**src/rtl/shared_match_pe.sv**
```systemverilog
// Match engine: compares the byte streams at head_addr and history_addr one beat at a time.
// Returns the common-prefix length, capped at MAX_MATCH_LEN, together with the request tag.
module shared_match_pe #(
  parameter int ADDR_W        = 24,
  parameter int TAG_W         = 5,
  parameter int MATCH_LEN_W   = 8,
  parameter int MAX_MATCH_LEN = 255,
  parameter int BYTES         = 8
) (
  input  logic                   clk,
  input  logic                   rst_n,
  input  logic                   match_req_valid,
  output logic                   match_req_ready,
  input  logic [ADDR_W-1:0]      match_req_head_addr,
  input  logic [ADDR_W-1:0]      match_req_history_addr,
  input  logic [TAG_W-1:0]       match_req_tag,
  output logic                   match_resp_valid,
  input  logic                   match_resp_ready,
  output logic [TAG_W-1:0]       match_resp_tag,
  output logic [MATCH_LEN_W-1:0] match_resp_match_len,
  output logic                   head_rd_en,
  output logic [ADDR_W-1:0]      head_rd_addr,
  input  logic [8*BYTES-1:0]     head_rd_data,
  output logic                   hist_rd_en,
  output logic [ADDR_W-1:0]      hist_rd_addr,
  input  logic [8*BYTES-1:0]     hist_rd_data
);

  localparam int EQ_W = $clog2(BYTES + 1);

  typedef enum logic [1:0] {IDLE, READ, CMP, RESP} state_t;

  state_t                 state;
  logic [ADDR_W-1:0]      head_q;
  logic [ADDR_W-1:0]      hist_q;
  logic [ADDR_W-1:0]      off_q;
  logic [EQ_W-1:0]        eq;
  logic                   found;
  logic [MATCH_LEN_W-1:0] eq_ext;
  logic [MATCH_LEN_W-1:0] rem;
  logic [MATCH_LEN_W-1:0] add;
  logic [MATCH_LEN_W-1:0] new_len;

  // Gated by rst_n because the async reset parks state in IDLE while reset is still asserted.
  assign match_req_ready = rst_n && (state == IDLE);

  // Leading run of equal bytes in the current beat; byte 0 is the lowest address.
  always_comb begin
    eq    = '0;
    found = 1'b0;
    for (int i = 0; i < BYTES; i++) begin
      if (!found) begin
        if (head_rd_data[8*i +: 8] == hist_rd_data[8*i +: 8]) begin
          eq = EQ_W'(i + 1);
        end else begin
          found = 1'b1;
        end
      end
    end
  end

  assign eq_ext  = MATCH_LEN_W'(eq);
  assign rem     = MATCH_LEN_W'(MAX_MATCH_LEN) - match_resp_match_len;
  assign add     = (eq_ext < rem) ? eq_ext : rem;
  assign new_len = match_resp_match_len + add;

  always_ff @(posedge clk or negedge rst_n) begin
    if (!rst_n) begin
      state                <= IDLE;
      head_q               <= '0;
      hist_q               <= '0;
      off_q                <= '0;
      match_resp_valid     <= 1'b0;
      match_resp_tag       <= '0;
      match_resp_match_len <= '0;
      head_rd_en           <= 1'b0;
      hist_rd_en           <= 1'b0;
      head_rd_addr         <= '0;
      hist_rd_addr         <= '0;
    end else begin
      head_rd_en <= 1'b0;
      hist_rd_en <= 1'b0;
      case (state)
        IDLE: begin
          if (match_req_valid) begin
            head_q               <= match_req_head_addr;
            hist_q               <= match_req_history_addr;
            match_resp_tag       <= match_req_tag;
            off_q                <= '0;
            match_resp_match_len <= '0;
            // History must lie strictly before head; anything else answers 0 without reading.
            if (match_req_history_addr >= match_req_head_addr) begin
              match_resp_valid <= 1'b1;
              state            <= RESP;
            end else begin
              head_rd_en   <= 1'b1;
              hist_rd_en   <= 1'b1;
              head_rd_addr <= match_req_head_addr;
              hist_rd_addr <= match_req_history_addr;
              state        <= READ;
            end
          end
        end
        READ: begin
          state <= CMP;
        end
        CMP: begin
          match_resp_match_len <= new_len;
          if ((eq == EQ_W'(BYTES)) && (new_len < MATCH_LEN_W'(MAX_MATCH_LEN))) begin
            off_q        <= off_q + ADDR_W'(BYTES);
            head_rd_en   <= 1'b1;
            hist_rd_en   <= 1'b1;
            head_rd_addr <= head_q + off_q + ADDR_W'(BYTES);
            hist_rd_addr <= hist_q + off_q + ADDR_W'(BYTES);
            state        <= READ;
          end else begin
            match_resp_valid <= 1'b1;
            state            <= RESP;
          end
        end
        RESP: begin
          if (match_resp_ready) begin
            match_resp_valid <= 1'b0;
            state            <= IDLE;
          end
        end
        default: state <= IDLE;
      endcase
    end
  end

endmodule

```
**config.mk**
```make
export PLATFORM = ihp-sg13g2
export DESIGN_NAME = shared_match_pe
export DESIGN_NICKNAME = d
export VERILOG_FILES = /design/src/rtl/shared_match_pe.sv
export SDC_FILE = /design/constraint.sdc
export NUM_CORES = 1
export LEC_CHECK = 0
export CORE_ASPECT_RATIO = 0.5
export CORE_MARGIN = 20
export CORE_UTILIZATION = 45
export CTS_CLUSTER_DIAMETER = 200
export DETAILED_ROUTE_END_ITERATION = 8
export DONT_BUFFER_PORTS = 1
export PLACE_DENSITY_LB_ADDON = 0.15
export SLEW_MARGIN = 5
export SYNTH_ARGS = -nofsm -noshare
export SYNTH_HDL_FRONTEND = slang
export SYNTH_SLANG_ARGS = --single-unit
```
**constraint.sdc**
```tcl
create_clock -name clk -period 2.7 [get_ports clk]
set_clock_uncertainty 0.15 [all_clocks]
set_input_delay 0.135 -clock clk [delete_from_list [all_inputs] [get_ports clk]]
set_output_delay 0.135 -clock clk [all_outputs]
set_load 0.05 [all_outputs]
```
== Word-level counts from Yosys, hierarchy flattened ==
Cells that the tools add are included.

* Bits in registers: 137
* Bits of input ports: 185
* Output and inout bits: 65
* Word-level logic and storage cells: 105

* $add $sub $neg: 7
* $lt $le $gt $ge: 3
* Equal/unequal tests: 18
* Muxes and demuxes: 56
* Reductions and logical operators: 11

{| class="wikitable"
|+ Operator list
! kind !! count
|-
| $mux W24 || 8
|-
| $pmux W24 S2 || 3
|-
| $add A24 B4 Y24 const B || 3
|-
| $eq A8 B8 Y1 || 8
|-
| $add A24 B24 Y24 || 2
|-
| $mux W4 || 12
|-
| $ge A24 B24 Y1 || 1
|-
| $mux W1 || 21
|-
| $mux W8 || 2
|-
| $pmux W8 S2 || 1
|-
| $mux W2 || 6
|-
| $ne A2 B2 Y1 const B || 5
|-
| $add A8 B8 Y8 || 1
|-
| $lt A4 B8 Y1 || 1
|-
| $lt A8 B8 Y1 const B || 1
|-
| $pmux W2 S4 || 1
|-
| $sub A8 B8 Y8 const A || 1
|-
| $reduce_and A2 Y1 || 3
|-
| $reduce_and A5 Y1 || 1
|-
| $eq A2 B2 Y1 const B || 2
|-
| $eq A4 B4 Y1 const B || 1
|-
| $reduce_and A4 Y1 || 1
|-
| $pmux W1 S3 || 1
|-
| $reduce_and A3 Y1 || 1
|-
| other kinds (7) || 8
|}

== Logic depth before layout (Yosys ltp) ==
Gate-level depths: netlist of the first run.

* Depth after elaboration: 23
* Gate-level depth with buffers: 17
* Gate-level depth less buffers: 12

== Least setup slack after synthesis of the first run ==
OpenSTA, ideal clock, no wires.

* Kind: flip-flop to flip-flop
* Start point: reg off_q[4]
* End point: reg off_q[23]
* Setup time: 0.124 ns
* Arrival time: 1.897 ns
* Data required time: 2.426 ns
* Slack: 0.529 ns
* Stages on the path, launching flop included: 18
* Buffers on the path: 5
* Clock period less this slack: 2.171 ns
* Cell sequence: dfrbpq_1 -> buf_16 -> and2_2 -> buf_8 -> and3_1 -> buf_8 -> and3_2 -> and2_2 -> buf_8 -> inv_8 -> nor3_2 -> and4_2 -> and2_2 -> and3_1 -> buf_8 -> a21oi_2 -> o21ai_1 -> o21ai_1

* Word-level cells in the longest chain between the ends: 3

{| class="wikitable"
|+ Ends and longest elaborated chain
! item !! RTL line !! RTL
|-
| from (decl) || 36 || <nowiki>logic [ADDR_W-1:0] off_q;</nowiki>
|-
| from (signal assigned) || 110 || <nowiki>off_q <= off_q + ADDR_W'(BYTES);</nowiki>
|-
| $add A24 B4 Y24 || 110 ||
|-
| $mux W24 || 109 || <nowiki>if ((eq == EQ_W'(BYTES)) && (new_len < MATCH_LEN_W'(MAX_MATCH_LEN))) begin</nowiki>
|-
| $pmux W24 S2 || 83 || <nowiki>case (state)</nowiki>
|}

No other way between the ends. The select of a mux whose other input is x is not followed.
A chain may end at the register's enable or synchronous reset.

== Worst setup path in the final report of the first run ==
* Start point: reg off_q[13]
* End point: reg head_rd_addr[17]

* Word-level cells in the longest chain between the ends: 4

{| class="wikitable"
|+ Ends and longest elaborated chain
! item !! RTL line !! RTL
|-
| $add A24 B24 Y24 || 113 || <nowiki>head_rd_addr <= head_q + off_q + ADDR_W'(BYTES);</nowiki>
|-
| $add A24 B4 Y24 || 113 ||
|-
| $mux W24 || 109 ||
|-
| $pmux W24 S2 || 83 ||
|-
| to (signal assigned) || 98 || <nowiki>head_rd_addr <= match_req_head_addr;</nowiki>
|-
| to (signal assigned) || 113 ||
|-
| to (decl) || 22 || <nowiki>output logic [ADDR_W-1:0] head_rd_addr,</nowiki>
|}

No other way between the ends. The select of a mux whose other input is x is not followed.

==> results by group, run 1 <==
Power
  • Combinational share of power: about 20%
  • Share of power burned in registers: 45.8%
  • Internal Power: around 7300 uW
  • P_sw: 3140 uW
  • Pleak: 1.27 uW
  • Power share of the clock group: roughly a third
  • Switching part of the total power: 29.9%
  • Pwr Density: 507 nW/um2
  • Peak supply drop: around 9 mV
  • Total Power: 10500 uW

Routing
  • Drt first pass iters: 5
  • Via density: between 6 and 7
  • Detailed-route wire length: 42.5 mm
  • Metal2 wire length: 21.3 mm
  • Final ANT Viol Nets: 0
  • Remaining DRCs: 0
  • Drt initial violations: ~460
  • Wire per inst: about 33 um
  • DR WL Metal3: slightly below 20 mm
  • Metal4 wire len: between 1.5 and 2 mm
  • Vias: 8603

Place
  • Final HPWL DP: 31.9 mm
  • RePlAce Congestion: 0.660
  • Count of buffers from port buffering: 0
  • Dpl ws: -48.0 ps

Logic synthesis
  • Syn nets: 1395
  • Library cells used by synthesis: 41
  • Avg Cell Area, Syn: roughly 15 um2
  • Gate Count Post-Synth: 1210
  • Warnings from Yosys: 1
  • Top_reg_cell synth: dfrbpq_1
  • Synth Register Bits: 134
  • Netlist Area Pre-Place: 18100 um2
  • Sequential share of the synthesized area: 36.3%

GRT
  • Largest net degree at the start of global routing: 136
  • Initial antenna violation count: 0
  • Global route total overflow: 0
  • First-pass GRT wire length: between 60 and 70 mm
  • Gr usage total: a little under a tenth
  • Vias in the first global route: 8881

Layout
  • Area of the multi-input gates: approximately 9900 um2
  • Diode count: 0
  • Share of cells above drive strength 1: 5.81%
  • Nets: 1488
  • Area delta synth->final: 14.5%
  • Seq. cell area: roughly 6600 um2
  • Filler Cells Inserted: 2132

Floorplanning
  • Core area: 38500 um2
  • Starting density of the core: about 47%
  • Row count: 36
  • Die width: 323 um
  • Tap Cells: 0
  • Boundary Pins: 250
  • Die height: 182 um
  • DIE AREA: approximately 59000 um2

Clock network
  • Root Driver: buf_16
  • Max clock buf depth: 3
  • Register clock-pin slew on the reported worst setup and hold paths: 20 ps
  • Worst-Skew Late Latency: 290 ps
  • Max H-tree Level: 5
  • # clock sinks: 134
  • Num CTS Buffers: 49
  • CTS tree: done

STA
  • Setup violators final: 0
  • Worst hold slack: about 33 ps
  • Final Hold Fails: 0
  • Period minus WS final: 2390 ps
  • Tcrit/Tclk final: roughly nine tenths
  • Worst Max-Slew Pin Slew: 681 ps
  • Max Freq: 0.419 GHz
  • Slack of the critical path: 311 ps
  • RSZ-0062 raised after global routing: no
  • Final Max Tran Viols: 0
  • Slew HR: 72.9%
  • Pins over their fanout limit: 7

Setup path
  • WS Path Type: reg2reg
  • Worst reg2reg startpoint: off_q[13]$_DFFE_PN0P_
  • R2r setup slk: 310 ps
  • End of the worst register-to-register path: head_rd_addr[17]$_DFFE_PN0P_
  • CP required: ~2700 ps
  • CP max FO: 8
  • Register-to-Register Path Depth: 13
  • Startpoint Class: flop
  • Arrival @ worst endpoint: roughly 2400 ps
  • Worst setup startpoint: off_q[13]$_DFFE_PN0P_
  • Crit. End Element: flop

Hold path
  • Hold Path End: state[1]$_DFFE_PN0P_
  • Min-delay src: match_req_history_addr[23]
  • Hold Crit Depth: 4
  • HP Class: in2reg

Outcome
  • Status: finished with violations
  • Failing checks: fanout limit

Job
  • Max-cap violations: 0
-- flip-flops by register name, indices dropped and copies added (netlist names) --
name	count
state	2
head_rd_addr	24
hist_q	24
head_q	24
hist_rd_addr	24
match_resp_tag	5
off_q	21
match_resp_match_len	8
hist_rd_en	1
match_resp_valid	1
-- through the flow --
| step | instance area (um2) | cells | setup TNS [ps] | utilization [%] |
|---|---|---|---|---|
| detailed placement | 17300 | 1188 | -334 | 45.0 |
| global route | 20700 | 1307 | 0 | 53.7 |
| finish | 20700 | 1307 | 0 | 53.7 |
| CTS | 20500 | 1298 | 0 | 53.2 |
| global placement | 17300 | 1188 | -571 | 45.0 |
| floorplan | 18100 | 1210 | 0 | - |
-- repair_timing --
item / CTS / global route
endpoints found under the hold margin: 205 / 14
setup buffers: 0 / 2
endpoints found under the setup margin: 0 / 39
hold buffers: 55 / 7
gates resized for setup: 0 / 1
-- area by class of cell --
| type | count | share of cell area, % |
|---|---|---|
| inverter | 42 | 1.18 |
| clock inverter | 6 | 0.158 |
| clock buffer | 49 | 10.7 |
| sequential | 134 | 31.7 |
| timing repair buffer | 146 | 8.17 |
| multi-input combinational | 930 | 48.0 |
-- worst max-delay path by stage --
stage	to	cells past startpoint
2_1_floorplan	off_q[23]$_DFFE_PN0P_	17
3_3_place_gp	head_rd_addr[13]$_DFFE_PN0P_	12
3_5_place_dp	head_rd_addr[12]$_DFFE_PN0P_	12
4_1_cts	head_rd_addr[12]$_DFFE_PN0P_	12
5_1_grt	hist_rd_addr[7]$_DFFE_PN0P_	12
6_report	head_rd_addr[17]$_DFFE_PN0P_	13
-- cell usage in the layout (no fill, tap or decap), types with 2 or more instances in the layout --
master / n
nor2_2: 2
and2_2: 3
dlygate4sd3_1: 60
nor2b_1: 19
nand3_1: 28
dfrbpq_1: 134
a221oi_1: 20
a22oi_1: 19
or2_1: 14
xor2_1: 58
buf_2: 5
nor4_2: 3
o21ai_1: 150
and3_1: 11
buf_1: 79
nor3_2: 2
xnor2_1: 102
nand2_1: 127
nor3_1: 18
nand2b_1: 25
nor4_1: 11
inv_1: 46
buf_16: 51
mux2_1: 61
or4_1: 2
a21o_1: 11
or3_1: 4
nand4_1: 18
nor2_1: 92
nand3b_1: 11
and2_1: 28
a21oi_1: 78
and4_1: 5
a21oi_2: 4
-- synth_stat cells (all sizes together) (14+ instances only) --
library cell,number,share of area [%]
nand4,18,1.1
inv,42,1.3
buf,104,7.4
mux2,61,6.1
o21ai,150,7.5
nand2,128,5.2
a221oi,20,1.6
dfrbpq,134,36
nor2,94,3.8
xnor2,102,8.2
or2,14,0.70
a22oi,19,1.1
xor2,58,4.7
nor3,20,1.1
nor2b,19,0.95
nor4,14,0.96
a21oi,82,4.2
and2,31,1.6
nand2b,25,1.3
nand3,28,1.4
-- kinds of logic after synthesis --
family / count (synthesis) / synth area share [%]
AO/OA/AOI/OAI: 283 / 15.4
XOR/XNOR: 160 / 12.9
buffers and inverters: 146 / 8.77
flip-flops: 134 / 36.3
multiplexers: 61 / 6.12
AND/OR/NAND/NOR: 426 / 20.6
-- power groups by stage --
stage / Clock, uW / Sequential, uW / Combinational, uW
floorplan: 0 / 4520 / 1850
global route: 3670 / 4900 / 2390
detailed placement: 0 / 4840 / 2010
finish: 3550 / 4810 / 2130
CTS: 3570 / 4830 / 2090
global placement: 0 / 4840 / 1980
-- worst max-delay path, stage by stage (launching register included) --
cell	delay [ps]
dfrbpq_1	240
buf_1	200
xor2_1	360
nand3b_1	160
o21ai_1	60
a22oi_1	110
a221oi_1	230
o21ai_1	170
a22oi_1	110
or2_1	110
a21oi_1	80
xor2_1	100
o21ai_1	90
mux2_1	100
-- routing by layer --
layer   track usage (%)  vias up  part of all wire, %
Metal1                -     4412                    -
Metal2             21.4     3997                   50
Metal4            0.514        0                  3.6
Metal5                0        -                    0
Metal3             15.8      194                   46
(Power assumes the default switching activity.)
==> run 2, diff against run 1 <==
--- a/config.mk
+++ b/config.mk
@@ -5,6 +5,7 @@
 export SDC_FILE = /design/constraint.sdc
 export NUM_CORES = 1
 export LEC_CHECK = 0
+export ABC_AREA = 1
 export CORE_ASPECT_RATIO = 0.5
 export CORE_MARGIN = 20
 export CORE_UTILIZATION = 45
==> run 2 against run 1 <==
Compared with the run above:
- the run still ends with fanout limit unresolved
- sequential cell count stayed put
- wire length is 11% lower
- highest routed layer is now Metal5
- total power is 0.56% lower
- count of clock-buffer cells in the layout stayed put
- largest cell class unchanged
- non-clock buffer count is 30 lower
- final area is 5.7% lower
- critical endpoint is now head_rd_addr[21]$_DFFE_PN0P_
==> results by group, run 2 <==
Power
  • Peak supply drop: 9.33 mV (was 9.28 mV)
  • P_sw: 3550 uW (was 3140 uW)
  • Share of power burned in registers: 46.7% (was 45.8%)
  • Switching part of the total power: 34.0% (was 29.9%)
  • Combinational share of power: 28.8% (was 20.3%)
  • Power share of the clock group: 24.5% (was 33.8%)
  • Pleak: 1.18 uW (was 1.27 uW)
  • Pwr Density: 535 nW/um2 (was 507 nW/um2)
  • Internal Power: 6880 uW (was 7350 uW)

Setup path
  • Critical Path Max Stage Delay: 280 ps (was 360 ps)
  • Worst setup startpoint: off_q[8]$_DFFE_PN0P_ (was off_q[13]$_DFFE_PN0P_)
  • CP max stage cell: dfrbpq_1 (was xor2_1)
  • Worst reg2reg startpoint: off_q[8]$_DFFE_PN0P_ (was off_q[13]$_DFFE_PN0P_)
  • CP max FO: 7 (was 8)
  • Arrival @ worst endpoint: 2520 ps (was 2410 ps)
  • WS Path Type: reg2reg (unchanged)
  • Crit-path most repeated cell: nand2_1 (was o21ai_1)
  • Critical Path, Cell by Cell: xor2_1 > xnor2_1 > nand3_1 > nand2_1 > nand3_1 > nand2_1 > nand3_1 > nand2_1 > nand3_1 > nand2_1 > nand2_1 > nand2_1 > nand2_1 > nand2_1 > a21oi_1 > xor2_1 > nand2_1 > nand2_1 > nand2_1 (was buf_1 > xor2_1 > nand3b_1 > o21ai_1 > a22oi_1 > a221oi_1 > o21ai_1 > a22oi_1 > or2_1 > a21oi_1 > xor2_1 > o21ai_1 > mux2_1)
  • Startpoint Class: flop (unchanged)
  • Crit. End Element: flop (unchanged)
  • CP required: 2800 ps (was 2720 ps)

Layout
  • Finished Core Util: 53.5% (was 53.7%)
  • Area of the multi-input gates: 9190 um2 (was 9930 um2)
  • Most frequent cells in the layout: nand2_1, inv_1, nor2_1, dfrbpq_1, a21oi_1 (was o21ai_1, dfrbpq_1, nand2_1)
  • Share of cells above drive strength 1: 8.08% (was 5.81%)
  • Filler Cells Inserted: 2053 (was 2132)
  • Diode count: 0 (unchanged)
  • Commonest non-fill, non-tap cell in the layout: nand2_1 (was o21ai_1)
  • Nets: 1555 (was 1488)
  • Area delta synth->final: 13.7% (was 14.5%)
  • Seq. cell area: 6570 um2 (was 6560 um2)

STA
  • Period minus WS final: 2410 ps (was 2390 ps)
  • Worst Max-Slew Pin Slew: 434 ps (was 681 ps)
  • Final Hold Fails: 0 (unchanged)
  • Max Freq: 0.415 GHz (was 0.419 GHz)
  • Setup violators final: 0 (unchanged)
  • Tcrit/Tclk final: 89.3% (was 88.5%)
  • Setup_tns: 0 ps (unchanged)
  • Pins over their fanout limit: 2 (was 7)
  • RSZ-0062 raised after global routing: no (unchanged)
  • Slack of the critical path: 288 ps (was 311 ps)
  • Slew HR: 82.7% (was 72.9%)
  • Final Max Tran Viols: 0 (unchanged)

Logic synthesis
  • XOR/XNOR share of the synthesized area: 12.3% (was 12.9%)
  • Netlist Area Pre-Place: 17100 um2 (was 18100 um2)
  • Cell taking the most area after synthesis: dfrbpq_1 (unchanged)
  • Sequential share of the synthesized area: 38.3% (was 36.3%)
  • Top_reg_cell synth: dfrbpq_1 (unchanged)
  • Synth Register Bits: 134 (unchanged)
  • Warnings from Yosys: 1 (unchanged)
  • Largest family of logic cells by synthesized area: simple AND/OR/NAND/NOR gates (unchanged)
  • Gate Count Post-Synth: 1260 (was 1210)
  • Post-synthesis simple-gate area fraction: 23.3% (was 20.6%)
  • Post-synth top area share: 38.3% (was 36.3%)
  • Post-synth top cells: nand2_1, inv_1, dfrbpq_1 (was o21ai_1, dfrbpq_1, nand2_1)
  • Avg Cell Area, Syn: 13.6 um2 (was 14.9 um2)
  • Most numerous cell in the Yosys netlist: nand2_1 (was o21ai_1)
  • Ranking of synthesized cells by area: dfrbpq_1, nand2_1, xor2_1 (was dfrbpq_1, xnor2_1, o21ai_1)
  • Multiplexer share of the synthesized area: 3.17% (was 6.12%)
  • Compound-Gate Fraction of Synth Area: 14.7% (was 15.4%)
  • Syn nets: 1445 (was 1395)
  • Library cells used by synthesis: 33 (was 41)

Clock network
  • Root Driver: buf_8 (was buf_16)
  • Num CTS Buffers: 49 (unchanged)
  • # clock sinks: 134 (unchanged)
  • Worst-Skew Late Latency: 380 ps (was 290 ps)
  • Max H-tree Level: 5 (unchanged)
  • CTS tree: done (unchanged)
  • Max clock buf depth: 3 (unchanged)
  • Register clock-pin slew on the reported worst setup and hold paths: 30 ps (was 20 ps)

GRT
  • First-pass GRT wire length: 58.6 mm (was 63.3 mm)
  • Largest net degree at the start of global routing: 136 (unchanged)
  • Global route total overflow: 0 (unchanged)
  • Gr usage total: 8.87% (was 9.29%)
  • Vias in the first global route: 8895 (was 8881)
  • Initial antenna violation count: 0 (unchanged)

Outcome
  • Status: finished with violations (unchanged)
  • Failing checks: fanout limit (unchanged)

Routing
  • Final ANT Viol Nets: 0 (unchanged)
  • Vias: 8390 (was 8603)
  • Drt first pass iters: 4 (was 5)
  • Detailed-route wire length: 37.9 mm (was 42.5 mm)
  • Wire per inst: 27.6 um (was 32.5 um)
  • Drt initial violations: 328 (was 458)
  • Via density: 6.11 (was 6.58)
  • Remaining DRCs: 0 (unchanged)

Place
  • Count of buffers from port buffering: 0 (unchanged)
  • RePlAce Congestion: 0.671 (was 0.660)
  • Final HPWL DP: 28.7 mm (was 31.9 mm)
  • Dpl ws: 110 ps (was -48.0 ps)

Floorplanning
  • DIE AREA: 56300 um2 (was 58800 um2)
  • Die height: 178 um (was 182 um)
  • Die width: 316 um (was 323 um)
  • Starting density of the core: 47.0% (was 46.9%)
  • Boundary Pins: 250 (unchanged)
  • Row count: 35 (was 36)
  • Tap Cells: 0 (unchanged)
  • Core area: 36500 um2 (was 38500 um2)

Job
  • Max-cap violations: 0 (unchanged)

Hold path
  • HP Class: in2reg (unchanged)
  • Min-delay src: match_req_history_addr[9] (was match_req_history_addr[23])
## run 2: changes by cell type in the layout (fill, tap and decap cells not counted), sizes merged, moves of 15 or more
cell / change
a21oi: +44
a221oi: -15
and2: -20
buf: -27
inv: +101
mux2: -31
nand2: +69
nand3: +22
nor2: +50
o21ai: -41
xnor2: -35
xor2: +20
## run 2: worst paths after layout
check	end	slack [ps]	cells past startpoint
worst max-delay path	head_rd_addr[21]$_DFFE_PN0P_	290	19
worst min-delay path	hist_q[9]$_DFFE_PN0P_	110	3
worst max register to register	head_rd_addr[21]$_DFFE_PN0P_	290	19
worst min register to register	head_q[0]$_DFFE_PN0P_	160	2
max in group asynchronous	hist_rd_addr[12]$_DFFE_PN0P_	1840	2
min in group asynchronous	match_resp_tag[1]$_DFFE_PN0P_	420	2
## run 2: per-stage QoR
stage	area (um2)	total power [uW]	hold WS [ps]	cells
6_report	19500	10400	106	1374
5_1_grt	19500	11000	82.1	1374
4_1_cts	19400	10400	-255	1369
3_5_place_dp	16900	7790	93.2	1258
3_3_place_gp	16900	7730	89.4	1258
2_1_floorplan	17100	7160	82.0	1260
## run 2: cell type report
cell class	instances	area share (%)
Multi-Input combinational cell	926	47.1
Sequential cell	134	33.7
Clock buffer	49	7.71
Timing Repair Buffer	116	7.30
Inverter	143	4.03
Clock inverter	6	0.167
## run 2: logic make-up (layout without fill, tap and decap cells)
group,Yosys count,after routing
compound gates,265,265
xor+xnor,145,145
buf+inv,200,314
flops,134,134
mux,30,30
simple gates,486,486
## run 2: critical path: cells and delay by family (launching register included)
family	cells	cell delay (ps)
AOI/OAI and AO/OA	1	100
and+or+nand+nor	15	1190
xor gates and xnor gates	3	560
DFF	1	280
## run 2: timing repair
item	4_1_cts	5_1_grt
hold buffers	56	2
hold endpoints to repair	238	134
gates resized for setup	0	7
setup endpoints to repair	0	5
setup buffers	0	3
## run 2: power by group through the flow
stage,sequential (uW),clock [uW],combinational (uW)
2_1_floorplan,4730,0,2430
5_1_grt,4960,2680,3390
6_report,4870,2550,3010
3_3_place_gp,4900,0,2820
3_5_place_dp,4910,0,2880
4_1_cts,4900,2570,2950
## run 2: metal layers
metal	part of all wire (%)	wire length [um]	GRT usage [%]
Metal4	1.5	562	0.0309
Metal2	51	19200	20.7
Metal5	0.063	24	0
Metal3	48	18100	15.3
==> run 3, diff against run 2 <==
--- a/config.mk
+++ b/config.mk
@@ -8,7 +8,7 @@
 export ABC_AREA = 1
 export CORE_ASPECT_RATIO = 0.5
 export CORE_MARGIN = 20
-export CORE_UTILIZATION = 45
+export CORE_UTILIZATION = 56
 export CTS_CLUSTER_DIAMETER = 200
 export DETAILED_ROUTE_END_ITERATION = 8
 export DONT_BUFFER_PORTS = 1
==> run 3 against run 2 <==
Compared with the run above:
- the run still ends with fanout limit unresolved
- sequential cell count did not move
- critical path type unchanged
- largest cell class unchanged
- fmax decreased by 3.6%
- final area is 0.20% higher
- sequential share of layout area down 0.075 points
- total power down 0.12%
==> results by group, run 3 (synthesized netlist as in run 2, its figures left out) <==
Setup path
  • CP required: 2790 ps (was 2800 ps)
  • Crit. End Element: flop (unchanged)
  • CP max stage cell: dfrbpq_1 (unchanged)
  • WS Path Type: reg2reg (unchanged)
  • Arrival @ worst endpoint: 2600 ps (was 2520 ps)
  • Critical Path, Cell by Cell: xnor2_1 > nor2_1 > o21ai_1 > nand2_1 > nand3_1 > nand2_1 > nand3_1 > nand2_1 > nand3_1 > nand2_1 > nand3_1 > nand2_1 > nand2_1 > nand2_1 > nand2_1 > nand2_1 > a21oi_1 > xor2_1 > nand2_1 > nand2_1 > nand2_1 (was xor2_1 > xnor2_1 > nand3_1 > nand2_1 > nand3_1 > nand2_1 > nand3_1 > nand2_1 > nand3_1 > nand2_1 > nand2_1 > nand2_1 > nand2_1 > nand2_1 > a21oi_1 > xor2_1 > nand2_1 > nand2_1 > nand2_1)
  • Crit-path most repeated cell: nand2_1 (unchanged)
  • Startpoint Class: flop (unchanged)
  • Critical Path Max Stage Delay: 280 ps (about the same)
  • CP max FO: 7 (unchanged)

Layout
  • Nets: 1558 (was 1555)
  • Share of cells above drive strength 1: 7.63% (was 8.08%)
  • Commonest non-fill, non-tap cell in the layout: nand2_1 (unchanged)
  • Final Non-Filler Cells: 1377 (was 1374)
  • Most frequent cells in the layout: nand2_1, inv_1, dfrbpq_1 (was nand2_1, inv_1, nor2_1, dfrbpq_1, a21oi_1)
  • Diode count: 0 (unchanged)
  • Area delta synth->final: 14.0% (was 13.7%)

Clock network
  • CTS tree: done (unchanged)
  • # clock sinks: 134 (unchanged)
  • Worst-Skew Late Latency: 360 ps (was 380 ps)
  • Root Driver: buf_8 (unchanged)
  • Max clock buf depth: 3 (unchanged)
  • Register clock-pin slew on the reported worst setup and hold paths: 30 ps (about the same)
  • Max H-tree Level: 5 (unchanged)
  • Num CTS Buffers: 49 (unchanged)

Floorplanning
  • Die width: 287 um (was 316 um)
  • Die height: 164 um (was 178 um)
  • Tap Cells: 0 (unchanged)
  • DIE AREA: 47100 um2 (was 56300 um2)
  • Row count: 32 (was 35)
  • Starting density of the core: 57.3% (was 47.0%)
  • Core area: 29900 um2 (was 36500 um2)
  • Boundary Pins: 250 (unchanged)

Routing
  • Metal4 wire len: 963 um (was 562 um)
  • Drt first pass iters: 5 (was 4)
  • Metal2 wire length: 19.2 mm (about the same)
  • Remaining DRCs: 0 (unchanged)
  • Final ANT Viol Nets: 0 (unchanged)
  • DR WL Metal3: 17.7 mm (was 18.1 mm)
  • Via density: 6.18 (was 6.11)
  • Top Metal Used: Metal4 (was Metal5)
  • Vias: 8512 (was 8390)
  • Detailed-route wire length: 37.8 mm (was 37.9 mm)
  • Drt initial violations: 397 (was 328)
  • Wire per inst: 27.5 um (was 27.6 um)

STA
  • Worst Max-Slew Pin Slew: 786 ps (was 434 ps)
  • Max Freq: 0.400 GHz (was 0.415 GHz)
  • RSZ-0062 raised after global routing: no (unchanged)
  • Final Hold Fails: 0 (unchanged)
  • Slew HR: 68.6% (was 82.7%)
  • Final Max Tran Viols: 0 (unchanged)
  • Setup violators final: 0 (unchanged)
  • Period minus WS final: 2500 ps (was 2410 ps)
  • Pins over their fanout limit: 4 (was 2)
  • Setup_tns: 0 ps (unchanged)
  • Worst hold slack: 120 ps (was 106 ps)
  • Tcrit/Tclk final: 92.7% (was 89.3%)

Place
  • Final HPWL DP: 28.8 mm (was 28.7 mm)
  • Placed cell count: 1257 (was 1258)
  • Count of buffers from port buffering: 0 (unchanged)
  • RePlAce Congestion: 0.686 (was 0.671)

Power
  • Peak supply drop: 17.3 mV (was 9.33 mV)
  • Total Power: 10400 uW (about the same)
  • Pwr Density: 533 nW/um2 (was 535 nW/um2)
  • Pleak: 0.779 uW (was 1.18 uW)

Hold path
  • HP Class: in2reg (unchanged)

Outcome
  • Status: finished with violations (unchanged)
  • Failing checks: fanout limit (unchanged)

GRT
  • Vias in the first global route: 8521 (was 8895)
  • Global route total overflow: 0 (unchanged)
  • First-pass GRT wire length: 56.9 mm (was 58.6 mm)
  • Gr usage total: 10.3% (was 8.87%)
  • Initial antenna violation count: 0 (unchanged)
  • Largest net degree at the start of global routing: 136 (unchanged)

Job
  • Max-cap violations: 0 (unchanged)
[run 3: metal layers]
layer   global-route usage (%)  up-vias
Metal1                       -     4407
Metal2                    24.9     3927
Metal3                    17.2      178
Metal4                  0.0469        0
Metal5                       0        -
[run 3: final timing paths]
path                                       start  depth (start not counted)                             to  slack [ps]
max in group asynchronous                  rst_n                          4         hist_q[11]$_DFFE_PN0P_         820
max reg2reg                 off_q[5]$_DFFE_PN0P_                         21   head_rd_addr[21]$_DFFE_PN0P_         200
min                             match_req_tag[3]                          2  match_resp_tag[3]$_DFFE_PN0P_         120
max                         off_q[5]$_DFFE_PN0P_                         21   head_rd_addr[21]$_DFFE_PN0P_         200
min in group asynchronous                  rst_n                          2         head_q[21]$_DFFE_PN0P_         300
min reg2reg                hist_q[0]$_DFFE_PN0P_                          2          hist_q[0]$_DFFE_PN0P_         160
[run 3: stage by stage]
step / cell area, um2 / utilization [%] / setup WS (ps)
6_report: 19500 / 65.4 / 198
5_1_grt: 19500 / 65.4 / 0.0280
4_1_cts: 19400 / 64.8 / 240
3_5_place_dp: 16900 / 56.6 / 52.1
3_3_place_gp: 16900 / 56.6 / 138
2_1_floorplan: 17100 / - / 649
[run 3: where the power goes]
| group | total (uW) | internal, uW | switching (uW) |
|---|---|---|---|
| Combinational | 3010 | 1280 | 1730 |
| Clock | 2520 | 1760 | 760 |
| Sequential | 4890 | 3830 | 1060 |
| Total | 10400 | 6870 | 3550 |
[run 3: worst max-delay path, delay by kind of cell, from the launching register on]
| kind | cells | cell delay, ps |
|---|---|---|
| AOI/OAI and AO/OA | 2 | 210 |
| DFF | 1 | 280 |
| xor gates and xnor gates | 2 | 310 |
| and+or+nand+nor | 17 | 1450 |
[run 3: final cells by class]
cell class              instances  area [um2]
fillers                      1493       10400
multi-input cells             926        9180
flip-flops and latches        134        6570
clock buffers                  49        1500
repair buffers                119        1470
inverters                     143         786
clock inverters                 6        32.7
[run 3: timing repair]
action,CTS,global route
setup buffers,0,5
hold buffers,56,4
setup endpoints to repair,0,4
gates resized for setup,0,4
endpoints found under the hold margin,235,89
